<file path="src/rtl/seven_seg_pkg.sv">
// Shared types, constants and the hex-to-segment table for the
// four-digit active-low seven-segment scanner.
package seven_seg_pkg;

    typedef logic [0:6] seg_t;

    localparam seg_t       SEG_BLANK = 7'b1111111;
    localparam logic [0:3] ANODE_OFF = 4'b1111;

    // Each digit slot opens with an all-off interval, then drives its digit.
    typedef enum logic {
        PH_BLANK = 1'b0,
        PH_DRIVE = 1'b1
    } phase_t;

    function automatic seg_t hex_to_seg(input logic [3:0] nibble);
        seg_t seg;
        case (nibble)
            4'h0: seg = 7'b0000001;
            4'h1: seg = 7'b1001111;
            4'h2: seg = 7'b0010010;
            4'h3: seg = 7'b0000110;
            4'h4: seg = 7'b1001100;
            4'h5: seg = 7'b0100100;
            4'h6: seg = 7'b0100000;
            4'h7: seg = 7'b0001111;
            4'h8: seg = 7'b0000000;
            4'h9: seg = 7'b0000100;
            4'hA: seg = 7'b0001000;
            4'hB: seg = 7'b1100000;
            4'hC: seg = 7'b0110001;
            4'hD: seg = 7'b1000010;
            4'hE: seg = 7'b0110000;
            default: seg = 7'b0111000;
        endcase
        return seg;
    endfunction

endpackage

</file>
<file path="src/rtl/seven_seg_decoder.sv">
// Combinational nibble to active-low a..g pattern, with a blank override
// used for leading-zero suppression.
module seven_seg_decoder
    import seven_seg_pkg::*;
(
    input  logic [3:0] i_nibble,
    input  logic       i_blank,
    output logic [0:6] o_segment
);

    always_comb begin
        o_segment = hex_to_seg(i_nibble);
        if (i_blank) begin
            o_segment = SEG_BLANK;
        end
    end

endmodule

</file>
<file path="src/rtl/seven_seg_scanner.sv">
// Time-multiplexes a 16-bit hex snapshot onto four common-anode digits;
// new values are applied only at frame boundaries so the display never tears.
module seven_seg_scanner
    import seven_seg_pkg::*;
#(
    parameter int REFRESH_DIV   = 100000,
    parameter int BLANK_CYCLES  = 1000,
    parameter int BLANK_LEADING = 1
) (
    input  logic        clk,
    input  logic        i_reset,
    input  logic [0:15] i_value,
    input  logic        i_load,
    input  logic [0:3]  i_dot,
    output logic [0:6]  o_segment_enable,
    output logic [0:3]  o_display_enable,
    output logic        o_dot_enable,
    output logic        o_frame_tick
);

    localparam int CNT_W = (REFRESH_DIV > 1) ? $clog2(REFRESH_DIV) : 1;
    localparam logic [CNT_W-1:0] CNT_LAST  = CNT_W'(REFRESH_DIV - 1);
    localparam logic [CNT_W-1:0] BLANK_END = CNT_W'(BLANK_CYCLES);

    logic [CNT_W-1:0] cnt_q, cnt_d;
    logic [1:0]       idx_q, idx_d;
    logic [0:15]      displayed_q, displayed_d;
    logic [0:15]      pending_q, pending_d;
    logic             pending_valid_q, pending_valid_d;
    logic [0:6]       seg_q, seg_d;
    logic [0:3]       anode_q, anode_d;
    logic             dot_q, dot_d;
    logic             tick_q, tick_d;

    logic       slot_last;
    logic       frame_end;
    phase_t     phase;
    logic [3:0] cur_nibble;
    logic [3:0] nib_zero;
    logic [3:0] lead_zero;
    logic       blank_digit;
    logic [0:6] dec_seg;

    always_comb begin
        slot_last = (cnt_q == CNT_LAST);
        frame_end = slot_last && (idx_q == 2'd3);
        cnt_d     = slot_last ? '0 : cnt_q + CNT_W'(1);
        idx_d     = slot_last ? idx_q + 2'd1 : idx_q;
    end

    // A load on the boundary cycle is the newest value, so it bypasses pending.
    always_comb begin
        pending_d       = pending_q;
        pending_valid_d = pending_valid_q;
        displayed_d     = displayed_q;
        if (frame_end) begin
            if (i_load) begin
                displayed_d = i_value;
            end else if (pending_valid_q) begin
                displayed_d = pending_q;
            end
            pending_valid_d = 1'b0;
        end else if (i_load) begin
            pending_d       = i_value;
            pending_valid_d = 1'b1;
        end
    end

    always_comb begin
        cur_nibble = displayed_q[{idx_q, 2'b00} +: 4];
        for (int k = 0; k < 4; k++) begin
            nib_zero[k] = (displayed_q[k*4 +: 4] == 4'h0);
        end
        // Digit 3 always shows, so a value of zero reads as a single 0.
        lead_zero[0] = nib_zero[0];
        lead_zero[1] = nib_zero[0] & nib_zero[1];
        lead_zero[2] = nib_zero[0] & nib_zero[1] & nib_zero[2];
        lead_zero[3] = 1'b0;
        blank_digit  = (BLANK_LEADING != 0) && lead_zero[idx_q];
    end

    seven_seg_decoder u_decoder (
        .i_nibble  (cur_nibble),
        .i_blank   (blank_digit),
        .o_segment (dec_seg)
    );

    always_comb begin
        phase   = (cnt_q < BLANK_END) ? PH_BLANK : PH_DRIVE;
        seg_d   = SEG_BLANK;
        anode_d = ANODE_OFF;
        dot_d   = 1'b1;
        tick_d  = frame_end;
        if (phase == PH_DRIVE) begin
            anode_d[idx_q] = 1'b0;
            seg_d          = dec_seg;
            dot_d          = ~i_dot[idx_q];
        end
    end

    always_ff @(posedge clk or posedge i_reset) begin
        if (i_reset) begin
            cnt_q           <= '0;
            idx_q           <= 2'd0;
            displayed_q     <= '0;
            pending_q       <= '0;
            pending_valid_q <= 1'b0;
            seg_q           <= SEG_BLANK;
            anode_q         <= ANODE_OFF;
            dot_q           <= 1'b1;
            tick_q          <= 1'b0;
        end else begin
            cnt_q           <= cnt_d;
            idx_q           <= idx_d;
            displayed_q     <= displayed_d;
            pending_q       <= pending_d;
            pending_valid_q <= pending_valid_d;
            seg_q           <= seg_d;
            anode_q         <= anode_d;
            dot_q           <= dot_d;
            tick_q          <= tick_d;
        end
    end

    assign o_segment_enable = seg_q;
    assign o_display_enable = anode_q;
    assign o_dot_enable     = dot_q;
    assign o_frame_tick     = tick_q;

endmodule

</file>
<file path="config.mk">
export PLATFORM = asap7
export DESIGN_NAME = seven_seg_scanner
export DESIGN_NICKNAME = d
export VERILOG_FILES = /design/src/rtl/seven_seg_pkg.sv /design/src/rtl/seven_seg_decoder.sv /design/src/rtl/seven_seg_scanner.sv
export SDC_FILE = /design/constraint.sdc
export NUM_CORES = 1
export LEC_CHECK = 0
export BUFFER_PORTS_ARGS = -buffer_cell BUFx2_ASAP7_75t_R
export CELL_PAD_IN_SITES_DETAIL_PLACEMENT = 0
export CELL_PAD_IN_SITES_GLOBAL_PLACEMENT = 1
export CORE_AREA = 1 1 10.8 13.4
export CORNER = WC
export CTS_BUF_LIST = BUFx16f_ASAP7_75t_R
export CTS_CLUSTER_SIZE = 12
export DETAILED_ROUTE_END_ITERATION = 12
export DIE_AREA = 0 0 11.8 14.4
export PLACE_DENSITY_LB_ADDON = 0.1
export SLEW_MARGIN = 20
export SYNTH_ARGS = -nofsm -noshare
export SYNTH_HDL_FRONTEND = slang
export SYNTH_SLANG_ARGS = --single-unit
</file>
<file path="constraint.sdc">
# times in ps, capacitances in fF
create_clock -name clk -period 1160 [get_ports clk]
set_clock_uncertainty 5 [all_clocks]
set_input_delay 232 -clock clk [delete_from_list [all_inputs] [get_ports clk]]
set_output_delay 232 -clock clk [all_outputs]
set_load 1 [all_outputs]
</file>
* Word-level counts from Yosys, hierarchy flattened *
Memory sizes are Yosys's and may differ from the RTL's.
Cells that the tools add are included.

operators by class
  bitwise logic cells = 7
  equal/unequal tests = 2
  shift-type cells = 1
  order comparisons = 4
  div/mod/pow operators = 0
  add/sub/neg operators = 2
  multiplexer cells = 16
  reduce and logical (&&, ||, !) cells = 9
  multiply operators = 0

operators with widths
  operator               count
  $mux 16                2
  $add 17x1->17 const B  1
  $eq 17x17->1 const B   1
  $lt 17x10->1 const B   1
  $mux 17                1
  $shiftx 16x5->17       1
  $mux 7                 2
  $logic_not 4->1        3
  $mux 1                 7
  $not 4->5              1
  $bmux 1 s2             2
  $mux 4                 1
  $not 4->4              1
  $reduce_and 2->1       2
  $reduce_bool 2->1      2
  $ge 3x3->1 const B     1
  $lt 2x3->1 const B     1
  $lt 3x1->1 const B     1
  $not 2->3              1
  $add 2x1->2 const B    1
  $and 1x1->1            2
  $demux 1 s2            1
  $eq 2x2->1 const B     1
  $logic_and 1x1->1      2
  $not 1->1              2

storage, ports and cells
  bits of input ports = 23
  memory bits (writable) = 0
  latch bits = 0
  word-level logic and storage cells = 51
  bits in registers = 65
  memories kept = 1
  ROM bits = 112

memory list
  memory            words  width  read ports  clocked after memory_dff  write ports  line                 text
  (name not given)  16     7      1           0                         0            seven_seg_pkg.sv:18  case (nibble)

* Longest topological paths before layout *
Gate-level depths: netlist (run 1).

  depth in word-level cells = 7
  depth in mapped cells = 7

* Cells and area by module *
Synthesis (run 1) repeated with hierarchy kept, for this count alone.

unflattened totals
  cell total of the unflattened synthesis = 363
  area, all modules = 51.015 um^2

modules (own cells, without submodules)
  module             cells an instance  instances  sequential area each (um^2)  area an instance (um^2)
  seven_seg_scanner  324                1          24.640                       47.123
  seven_seg_decoder  39                 1          0.000                        3.893

* Worst setup path after synthesis (run 1) *
OpenSTA, ideal clock, no wires.

  kind = flip-flop to flip-flop
  start = register cnt_q[0]
  end = register cnt_q[16]
  required time = 1121.2 ps
  library setup time = 33.8 ps
  clock period less this slack = 502.2 ps
  buffers on the path = 1
  cell stages (with the launch flop) = 7
  slack = 657.8 ps
  data arrival time = 463.4 ps
  path through = DFFASRHQNx1 > OR5x1 > BUFx6f > OR4x1 > OR5x1 > XOR2x2 > AND2x4

on the way
  word-level cells in the longest chain between the ends = 2
  elaborated cells between the ends (all ways) = 3

ends and longest elaborated chain
  what                                           line                                              text
  start: declaration                             seven_seg_scanner.sv:25                           logic [CNT_W-1:0] cnt_q, cnt_d;
  start signal: assignment                       seven_seg_scanner.sv:113                          cnt_q <= cnt_d;
  $add 17x1->17 or $eq 17x17->1 (tied branches)  seven_seg_scanner.sv:47, seven_seg_scanner.sv:45
  $mux 17 (*)                                    seven_seg_scanner.sv:47                           cnt_d = slot_last ? '0 : cnt_q + CNT_W'(1);
  via cnt_d[16]                                  seven_seg_scanner.sv:25

Mark *: on every way through the listed nets, which the timed path passes. The rest lies on a longest branch.
A chain may end at the register's enable or synchronous reset.

* Worst setup path in the final report (run 1) *
Same ends and word-level chain as after synthesis.

==> impl_metrics.json, run 1 <==
{
  "fill_cells": 660,
  "synth-main-ff-cell": "DFFASRHQNx1",
  "drive_gt1_share_pct": 29.9,
  "clk_latency_ps": 65,
  "grt_pass1_vias": 3052,
  "numCtsBuffers": 9,
  "critPathMaxFanout": 10,
  "fin_nets": 456,
  "synth_area_leader_cell": "DFFASRHQNx1",
  "synth.yosys.seq_area_share_pct": 47.4,
  "cts_tree": "built",
  "cts_max_path_buffers": 2,
  "vias": 3307,
  "totalPowerFinal_uw": 117,
  "antenna_left": 0,
  "core_region_area_um2": 119,
  "period_needed_ps": 551,
  "h-tree-depth": 3,
  "numPortBuffers": 35,
  "ys_top_cells_by_count": "DFFASRHQNx1 (65), NAND2x1 (45), INVx1 (26)",
  "timing.hold.ws_ps": 80.9,
  "cp-end-kind": "register",
  "cts_root_buf": "BUFx16f",
  "post-route-period-util_pct": 47.5,
  "postCtsSetupRepairBufs": 0,
  "drt-initial-drc-count": 95,
  "gp_congestion": 0.539,
  "peakVddDrop_mv": 0.827,
  "vias_per_cell": 6.26,
  "synthArstFlopShare_pct": 100,
  "slew-limit-headroom_pct": 29.9,
  "initial_core_util_pct": 43.8,
  "worstSetupPathType": "reg2reg",
  "ctsHoldBuffers": 0,
  "ios": 36,
  "grt_max_degree": 39,
  "syn2layout_area_growth_pct": 19.9,
  "num_antenna_cells": 0,
  "syn_area_per_cell_um2": 0.155,
  "yosysWarnings": 1,
  "syn-instance-count": 335,
  "ys_top_cells_by_area": "DFFASRHQNx1 (47%), NAND2x1 (7.6%), OAI21x1 (4.7%), OA21x2 (3.7%), AND3x1 (3.7%)",
  "dieArea_um2": 170,
  "run_status": "finished clean",
  "clock_sinks": 65,
  "fin_tns_setup_ps": 0,
  "slew_viol_final": 0,
  "route.detailed.drc": 0,
  "die_width_um": 11.8,
  "grt_pass1_wl_um": 1460,
  "total_leakage_power_uw": 0.655,
  "rows": 45,
  "fmax_mhz": 1810,
  "grt_use_total_pct": 6.67,
  "die_h_um": 14.4,
  "routedWlPerCell_um": 1.61,
  "ctsResizeCount": 0,
  "tightest_slew_ps": 224,
  "rsz0062_at_grt": "false",
  "hp-class": "reg2reg",
  "cp.arrival_ps": 577,
  "worstSetupStartpointType": "register",
  "cp.required_ps": 1186,
  "synth.cell_area_um2": 52.0,
  "dp_hpwl_um": 612,
  "synth_seq_cells": 65,
  "hold_viol_final": 0,
  "synth_most_common_cell": "DFFASRHQNx1",
  "first_pass_iters": 3,
  "clk_pin_slew_worst_paths_ps": 15,
  "max-cap-violations": 0,
  "synth.distinct_cells": 34,
  "gr-total-overflow": 0,
  "wirelength_um": 849,
  "yosysTopAreaCellShare_pct": 47.4,
  "power.density_nw_per_um2": 1880,
  "setup_viol": 0
}
[cell families (layout without fill, tap and decap cells)]
logic type,count (synthesis),count (layout),synth area share (%)
other,1,65,0.0841
AO/OA/AOI/OAI,96,96,22.7
AND/OR/NAND/NOR,119,119,21.4
buffers and inverters,41,80,4.49
adder cells (fa/ha/maj),1,1,0.252
XOR/XNOR,12,12,3.70
flip-flops,65,65,47.4
[layout by cell type (no fill, tap or decap), types with 8 or more instances in the layout]
master	synthesis	layout
AOI21x1	16	16
AND2x2	12	12
NAND2x1	45	45
OR3x1	9	9
BUFx16f	0	9
DFFASRHQNx1	65	65
TIEHIx1	1	65
OAI21x1	21	21
NOR2x1	8	8
BUFx2	12	38
OA21x2	19	19
OA211x2	15	15
INVx1	26	27
AND3x1	22	22
OR2x2	8	8
AO21x1	9	9
XOR2x2	8	8
[registers in the layout (all words and copies together), names as in the netlist]
| register | cells |
|---|---|
| cnt_q | 17 |
| displayed_q | 16 |
| idx_q | 2 |
| o_display_enable | 4 |
| o_dot_enable | 1 |
| o_frame_tick | 1 |
| o_segment_enable | 7 |
| pending_q | 16 |
| pending_valid_q | 1 |
[power by group]
part	leakage (uW)	total (uW)	switching (uW)	internal [uW]
logic	0.415	8.84	5.16	3.26
registers	0.172	43.0	0.957	41.9
clock network	0.0682	65.6	22.9	42.7
total	0.655	117	29.0	87.8
[per-layer routing]
layer	wire length (um)	track usage, %	vias up
M7	0	0	-
M4	59	2.20	22
M5	25	2.98	0
M3	415	12.4	127
M2	348	15.4	1869
M6	0	0	0
M1	-	-	1289
[final timing paths]
| check | startpoint | to | slack (ps) | cells past startpoint |
|---|---|---|---|---|
| max | cnt_q[0] | cnt_q[16] | 609 | 5 |
| min | displayed_q[12] | displayed_q[12] | 81 | 1 |
| max reg2reg | cnt_q[0] | cnt_q[16] | 609 | 5 |
| min reg2reg | displayed_q[12] | displayed_q[12] | 81 | 1 |
| max in group asynchronous | i_reset | o_display_enable[0] | 703 | 3 |
| min in group asynchronous | i_reset | idx_q[0] | 214 | 2 |
[per-stage QoR]
step	instance area, um2	setup slack [ps]	instances	util [%]
CTS	62.3	609	528	52.5
floorplan	54.8	495	399	-
detailed placement	59.0	595	512	49.7
global route	62.3	584	528	52.5
finish	62.3	609	528	52.5
global placement	59.0	599	512	49.7
[layout make-up]
class	instances	area [um2]	share of cell area, %
Multi-Input combinational cell	228	25.0	40.1
Sequential cell	65	24.6	39.5
Clock buffer	9	2.89	4.63
Tie cell	65	2.84	4.56
Timing Repair Buffer	38	2.77	4.45
Tap cell	90	2.62	4.21
Inverter	26	1.18	1.90
Clock inverter	7	0.394	0.632
[worst max-delay path, stage by stage, from the launching register on]
cell and delay, ps:
DFFASRHQNx1 115, OR5x1 126, OR4x1 91, OR5x1 91
XOR2x2 59, AND2x4 27
Note: power is estimated with default switching activity, not from simulation.
==> inputs of run 2 (changes only) <==
--- a/config.mk
+++ b/config.mk
@@ -5,15 +5,16 @@
 export SDC_FILE = /design/constraint.sdc
 export NUM_CORES = 1
 export LEC_CHECK = 0
+export ABC_AREA = 1
 export BUFFER_PORTS_ARGS = -buffer_cell BUFx2_ASAP7_75t_R
 export CELL_PAD_IN_SITES_DETAIL_PLACEMENT = 0
 export CELL_PAD_IN_SITES_GLOBAL_PLACEMENT = 1
-export CORE_AREA = 1 1 10.8 13.4
+export CORE_AREA = 1 1 11.8 14.6
 export CORNER = WC
 export CTS_BUF_LIST = BUFx16f_ASAP7_75t_R
 export CTS_CLUSTER_SIZE = 12
 export DETAILED_ROUTE_END_ITERATION = 12
-export DIE_AREA = 0 0 11.8 14.4
+export DIE_AREA = 0 0 12.8 15.6
 export PLACE_DENSITY_LB_ADDON = 0.1
 export SLEW_MARGIN = 20
 export SYNTH_ARGS = -nofsm -noshare
==> constraint.sdc (replaced) <==
# times in ps, capacitances in fF
create_clock -name clk -period 560 [get_ports clk]
set_clock_uncertainty 5 [all_clocks]
set_input_delay 112 -clock clk [delete_from_list [all_inputs] [get_ports clk]]
set_output_delay 112 -clock clk [all_outputs]
set_load 1 [all_outputs]
==> run 2 against run 1 <==
Effect of this change: final cell count is 27% higher; design area rose by 18%; area after synthesis is 22% higher; core utilization shrank 1.8 points; sequential cell count stayed put; wire length grew 20%; die area increased by 18%; critical path depth is 4 higher; non-clock buffer count up 4; largest power group unchanged; combinational power grew to 2.6 times the previous value; register-to-register slack got worse by 550 ps; sequential power is 82% higher.
==> impl_metrics.json, run 2 <==
{
  "run_status": "finished clean",
  "cts_root_buf": "BUFx16f",
  "fill_cells": 822,
  "grt_max_degree": 42,
  "syn2layout_area_growth_pct": 16.2,
  "syn_area_per_cell_um2": 0.135,
  "h-tree-depth": 3,
  "gp_congestion": 0.557,
  "yosysWarnings": 1,
  "synth_most_common_cell": "INVx1",
  "initial_core_util_pct": 43.6,
  "tightest_slew_ps": 219,
  "ctsResizeCount": 0,
  "layout_common_cells": "INVx1 (76), DFFASRHQNx1 (65), TIEHIx1 (65)",
  "post-route-period-util_pct": 90.1,
  "largest_reg_flops": 17,
  "final_common_cell": "INVx1",
  "fmax_mhz": 1980,
  "synth_seq_cells": 65,
  "totalPowerFinal_uw": 235,
  "synthArstFlopShare_pct": 100,
  "ys_top_cells_by_count": "INVx1 (76), DFFASRHQNx1 (65), NAND2x1 (63)",
  "hp-class": "in2reg",
  "ios": 36,
  "synth.cell_area_um2": 63.2,
  "total_leakage_power_uw": 0.747,
  "rows": 50,
  "first_pass_iters": 2,
  "synth.distinct_cells": 34,
  "rsz0062_at_grt": "false",
  "gr-total-overflow": 0,
  "wl_m4_um": 56,
  "grt_pass1_wl_um": 1750,
  "vias_per_cell": 5.70,
  "die_h_um": 15.6,
  "yosysTopAreaCellShare_pct": 39.0,
  "grt_use_total_pct": 6.67,
  "reg.largest.list": "cnt_q: 17 flops, displayed_q: 16 flops, pending_q: 16 flops",
  "max-cap-violations": 0,
  "power.density_nw_per_um2": 3210,
  "hold_viol_final": 0,
  "worstSetupPathType": "reg2reg",
  "cts_max_path_buffers": 2,
  "antenna_left": 0,
  "peakVddDrop_mv": 2.09,
  "cp-end-kind": "register",
  "cts_tree": "built",
  "grt_pass1_vias": 3731,
  "drt-initial-drc-count": 51,
  "synth-main-ff-cell": "DFFASRHQNx1",
  "numPortBuffers": 35,
  "clock_sinks": 65,
  "cp.arrival_ps": 530,
  "postCtsSetupRepairBufs": 0,
  "fin_tns_setup_ps": 0,
  "die_width_um": 12.8,
  "core_region_area_um2": 145,
  "ctsHoldBuffers": 0,
  "num_antenna_cells": 0,
  "synth_area_leader_cell": "DFFASRHQNx1",
  "regMostFlops": "cnt_q",
  "route.detailed.drc": 0,
  "dpl_worst_slack_ps": 57.2,
  "m2_length_um": 410,
  "routedWlPerCell_um": 1.52,
  "clk_pin_slew_worst_paths_ps": 14,
  "highest_layer": "M5",
  "ys_top_cells_by_area": "DFFASRHQNx1 (39%), OAI21x1 (9.2%), NAND2x1 (8.7%), NOR2x1 (6.8%), INVx1 (5.3%)",
  "wirelength_um": 1020,
  "vias": 3810,
  "setup_slack_ps": 55.6,
  "numCtsBuffers": 9,
  "setup_viol": 0,
  "critPathMaxFanout": 15,
  "slew_viol_final": 0,
  "worstSetupStartpointType": "register",
  "drive_gt1_share_pct": 21.3,
  "cp.required_ps": 586,
  "period_needed_ps": 504,
  "dr_wl_m3_um": 521,
  "slew-limit-headroom_pct": 31.5,
  "dp_hpwl_um": 779,
  "clk_latency_ps": 65,
  "dieArea_um2": 200,
  "fin_nets": 588,
  "syn-instance-count": 467,
  "synth.yosys.seq_area_share_pct": 39.0
}
run 2: cell count changes after synthesis, moves of 18 or more:
cell,change
NAND2x2,+21
NAND2x1,+18
NOR2x1,+41
NAND3x1,+18
INVx1,+50
OAI21x1,+29
run 2: cell families (layout without fill, tap and decap cells):
| group | Yosys count | in the layout | synth area share [%] |
|---|---|---|---|
| compound gates | 96 | 96 | 16.7 |
| xor+xnor | 10 | 10 | 2.54 |
| buf+inv | 101 | 139 | 9.04 |
| flops | 65 | 65 | 39.0 |
| other cells | 1 | 65 | 0.0692 |
| simple gates | 194 | 194 | 32.6 |
run 2: cell type report:
type	count	area [um2]	area share, %
clock buffer	9	2.89	3.93
tap	100	2.92	3.97
multi-input combinational	300	32.8	44.7
sequential	65	24.6	33.5
clock inverter	6	0.350	0.476
timing repair buffer	42	3.15	4.29
tie	65	2.84	3.87
inverter	82	3.83	5.22
run 2: where the power goes:
group          internal (uW)  switching, uW  leakage, uW  total (uW)
Sequential              76.4           1.65        0.147        78.2
Combinational           7.66           14.4        0.532        22.6
Clock                   88.0           46.7       0.0679         135
run 2: worst paths after layout:
| kind | slack, ps | cells past startpoint | endpoint | startpoint |
|---|---|---|---|---|
| setup reg to reg | 56 | 9 | o_segment_enable[3] | idx_q[0] |
| hold / removal | 75 | 3 | pending_q[4] | i_value[4] |
| setup / recovery | 56 | 9 | o_segment_enable[3] | idx_q[0] |
| min in group asynchronous | 89 | 2 | displayed_q[5] | i_reset |
| max in group asynchronous | 297 | 3 | pending_q[15] | i_reset |
| hold reg to reg | 86 | 0 | cnt_q[0] | cnt_q[0] |
run 2: worst max-delay path, stage by stage, from the launching register on:
cell         delay [ps]
DFFASRHQNx1         107
BUFx3                77
INVx4                42
NAND2x1              32
NAND2x1              19
NAND2x1              55
NOR2x1               48
NAND2x1              40
OAI21x1              24
OAI21x1              19
run 2: layer usage:
layer  global-route usage, %  vias to the layer above
M7                         0                        -
M6                         0                        0
M5                      2.41                        0
M4                      1.95                       29
M3                      13.6                       84
M2                      14.6                     2120
M1                         -                     1577
run 2: metrics by stage:
step	std cells	hold WS (ps)	util [%]	instance area (um2)
after global routing	669	74.4	50.6	73.5
after global placement	654	83.4	48.4	70.2
after floorplan	531	81.1	-	66.0
after detailed placement	654	86.1	48.4	70.2
final	669	75.3	50.6	73.5
after CTS	669	73.9	50.6	73.5
==> inputs of run 3 (changes only) <==
--- a/config.mk
+++ b/config.mk
@@ -16,6 +16,7 @@
 export DETAILED_ROUTE_END_ITERATION = 12
 export DIE_AREA = 0 0 12.8 15.6
 export PLACE_DENSITY_LB_ADDON = 0.1
+export RECOVER_POWER = 25
 export SLEW_MARGIN = 20
 export SYNTH_ARGS = -nofsm -noshare
 export SYNTH_HDL_FRONTEND = slang
==> run 3 against run 2 <==
Effect of this change: critical path type unchanged; highest routed layer unchanged; the flow now finishes with violations (slew limit); core utilization hardly changed; combinational power barely moved; first-iteration DRC count is the same.
==> impl_metrics.json, run 3 (synthesized netlist as in run 2, its figures left out) <==
{
  "grt_use_m2_pct": 14.6,
  "h-tree-depth": 3,
  "die_width_um": 12.8,
  "dp_hpwl_um": 779,
  "cp.required_ps": 586,
  "worstPathCellList": "BUFx3, INVx4, NAND2x1, NAND2x1, NAND2x1, NOR2x1, NAND2x1, OAI21x1, OAI21x1",
  "violations": "slew limit",
  "post-route-period-util_pct": 90.1,
  "tightest_slew_ps": 603,
  "critPathMaxFanout": 15,
  "slew_viol_final": 42,
  "regArea_um2": 24.6,
  "cp.arrival_ps": 530,
  "clock_sinks": 65,
  "regMostFlops": "cnt_q",
  "routedWlPerCell_um": 1.52,
  "antenna_left": 0,
  "ios": 36,
  "fin_nets": 588,
  "cts_tree": "built",
  "cp-end-kind": "register",
  "max-cap-violations": 0,
  "dieArea_um2": 200,
  "vias_per_cell": 5.70,
  "cpPeakStageDelay_ps": 107,
  "fmax_mhz": 1980,
  "numCtsBuffers": 9,
  "fin_tns_setup_ps": 0,
  "worstSetupPathType": "reg2reg",
  "postCtsSetupRepairBufs": 0,
  "reg.largest.list": "cnt_q: 17 flops, displayed_q: 16 flops, pending_q: 16 flops",
  "clk_latency_ps": 65,
  "drt-initial-drc-count": 51,
  "rows": 50,
  "peakVddDrop_mv": 2.09,
  "multi_input_area_um2": 32.8,
  "clk_pin_slew_worst_paths_ps": 14,
  "total_leakage_power_uw": 0.746,
  "route.detailed.drc": 0,
  "layout_common_cells": "INVx1 (77), DFFASRHQNx1 (65), TIEHIx1 (65)",
  "min_path_cells": 3,
  "initial_core_util_pct": 43.6,
  "hold_viol_final": 0,
  "grt_max_degree": 42,
  "fill_cells": 823,
  "final_common_cell": "INVx1",
  "largest_reg_flops": 17,
  "period_needed_ps": 504,
  "syn2layout_area_growth_pct": 16.1,
  "cp_common_cell": "NAND2x1",
  "rr_worst_depth": 9,
  "worstSetupStartpointType": "register",
  "die_h_um": 15.6,
  "post-route-util_pct": 50.6,
  "power.density_nw_per_um2": 3210,
  "num_antenna_cells": 0,
  "first_pass_iters": 2,
  "grt_pass1_wl_um": 1750,
  "core_region_area_um2": 145,
  "m4_usage_pct": 1.95,
  "cts_root_buf": "BUFx16f",
  "grt_pass1_vias": 3731,
  "ctsResizeCount": 0,
  "gp_congestion": 0.557,
  "wirelength_um": 1020,
  "final_area_um2": 73.4,
  "grt_use_total_pct": 6.67,
  "slowest_stage": "DFFASRHQNx1",
  "cts_max_path_buffers": 2,
  "run_status": "complete, but fails checks",
  "numPortBuffers": 35,
  "setup_viol": 0,
  "gr-usage-m3_pct": 13.6,
  "timing.hold.ws_ps": 75.3,
  "hp-class": "in2reg",
  "rsz0062_at_grt": "false",
  "gr-total-overflow": 0,
  "ctsHoldBuffers": 0,
  "drive_gt1_share_pct": 21.1,
  "post_dp_cell_area_um2": 70.2,
  "grt_busiest_layer": "M2",
  "slew-limit-headroom_pct": -88.3,
  "vias": 3810
}
==> run 3: changes by cell type in the layout (fill, tap and decap cells not counted) <==
cell,previous run,this run
INVx1,76,77
INVx3,4,3
==> run 3: through the flow <==
stage | setup slack, ps | std cells | total power (uW)
2_1_floorplan | 14.6 | 531 | 98.0
3_3_place_gp | 63.7 | 654 | 102
3_5_place_dp | 57.2 | 654 | 102
4_1_cts | 55.1 | 669 | 238
5_1_grt | 32.6 | 669 | 244
6_report | 55.6 | 669 | 235
==> run 3: metal layers <==
layer,part of all wire [%],wire length [um],vias up
M6,0,0,0
M4,5.5,56,29
M7,0,0,-
M1,-,-,1577
M3,51,521,84
M5,2.9,30,0
M2,40,410,2120
==> run 3: cell type report <==
class / count / area share [%]
clock buffers: 9 / 3.93
repair buffers: 42 / 4.29
well taps: 100 / 3.97
tie cells: 65 / 3.87
multi-input cells: 300 / 44.7
clock inverters: 6 / 0.477
inverters: 82 / 5.18
flip-flops and latches: 65 / 33.6
==> run 3: power by group <==
part	internal [uW]	switching (uW)
clock network	88.0	46.7
registers	76.4	1.65
logic	7.66	14.4
==> run 3: worst paths after layout <==
path / to / from / slack (ps)
setup reg to reg: o_segment_enable[3] / idx_q[0] / 56
max in group asynchronous: pending_q[15] / i_reset / 88
min in group asynchronous: displayed_q[5] / i_reset / 198
hold / removal: pending_q[4] / i_value[4] / 75
hold reg to reg: cnt_q[0] / cnt_q[0] / 86
setup / recovery: o_segment_enable[3] / idx_q[0] / 56
==> run 3: critical path, delay by kind of cell, from the launching register on <==
kind / cells / cell delay (ps)
flip-flops: 1 / 107
AND/OR/NAND/NOR: 5 / 195
AO/OA/AOI/OAI: 2 / 43
buffers and inverters: 2 / 119
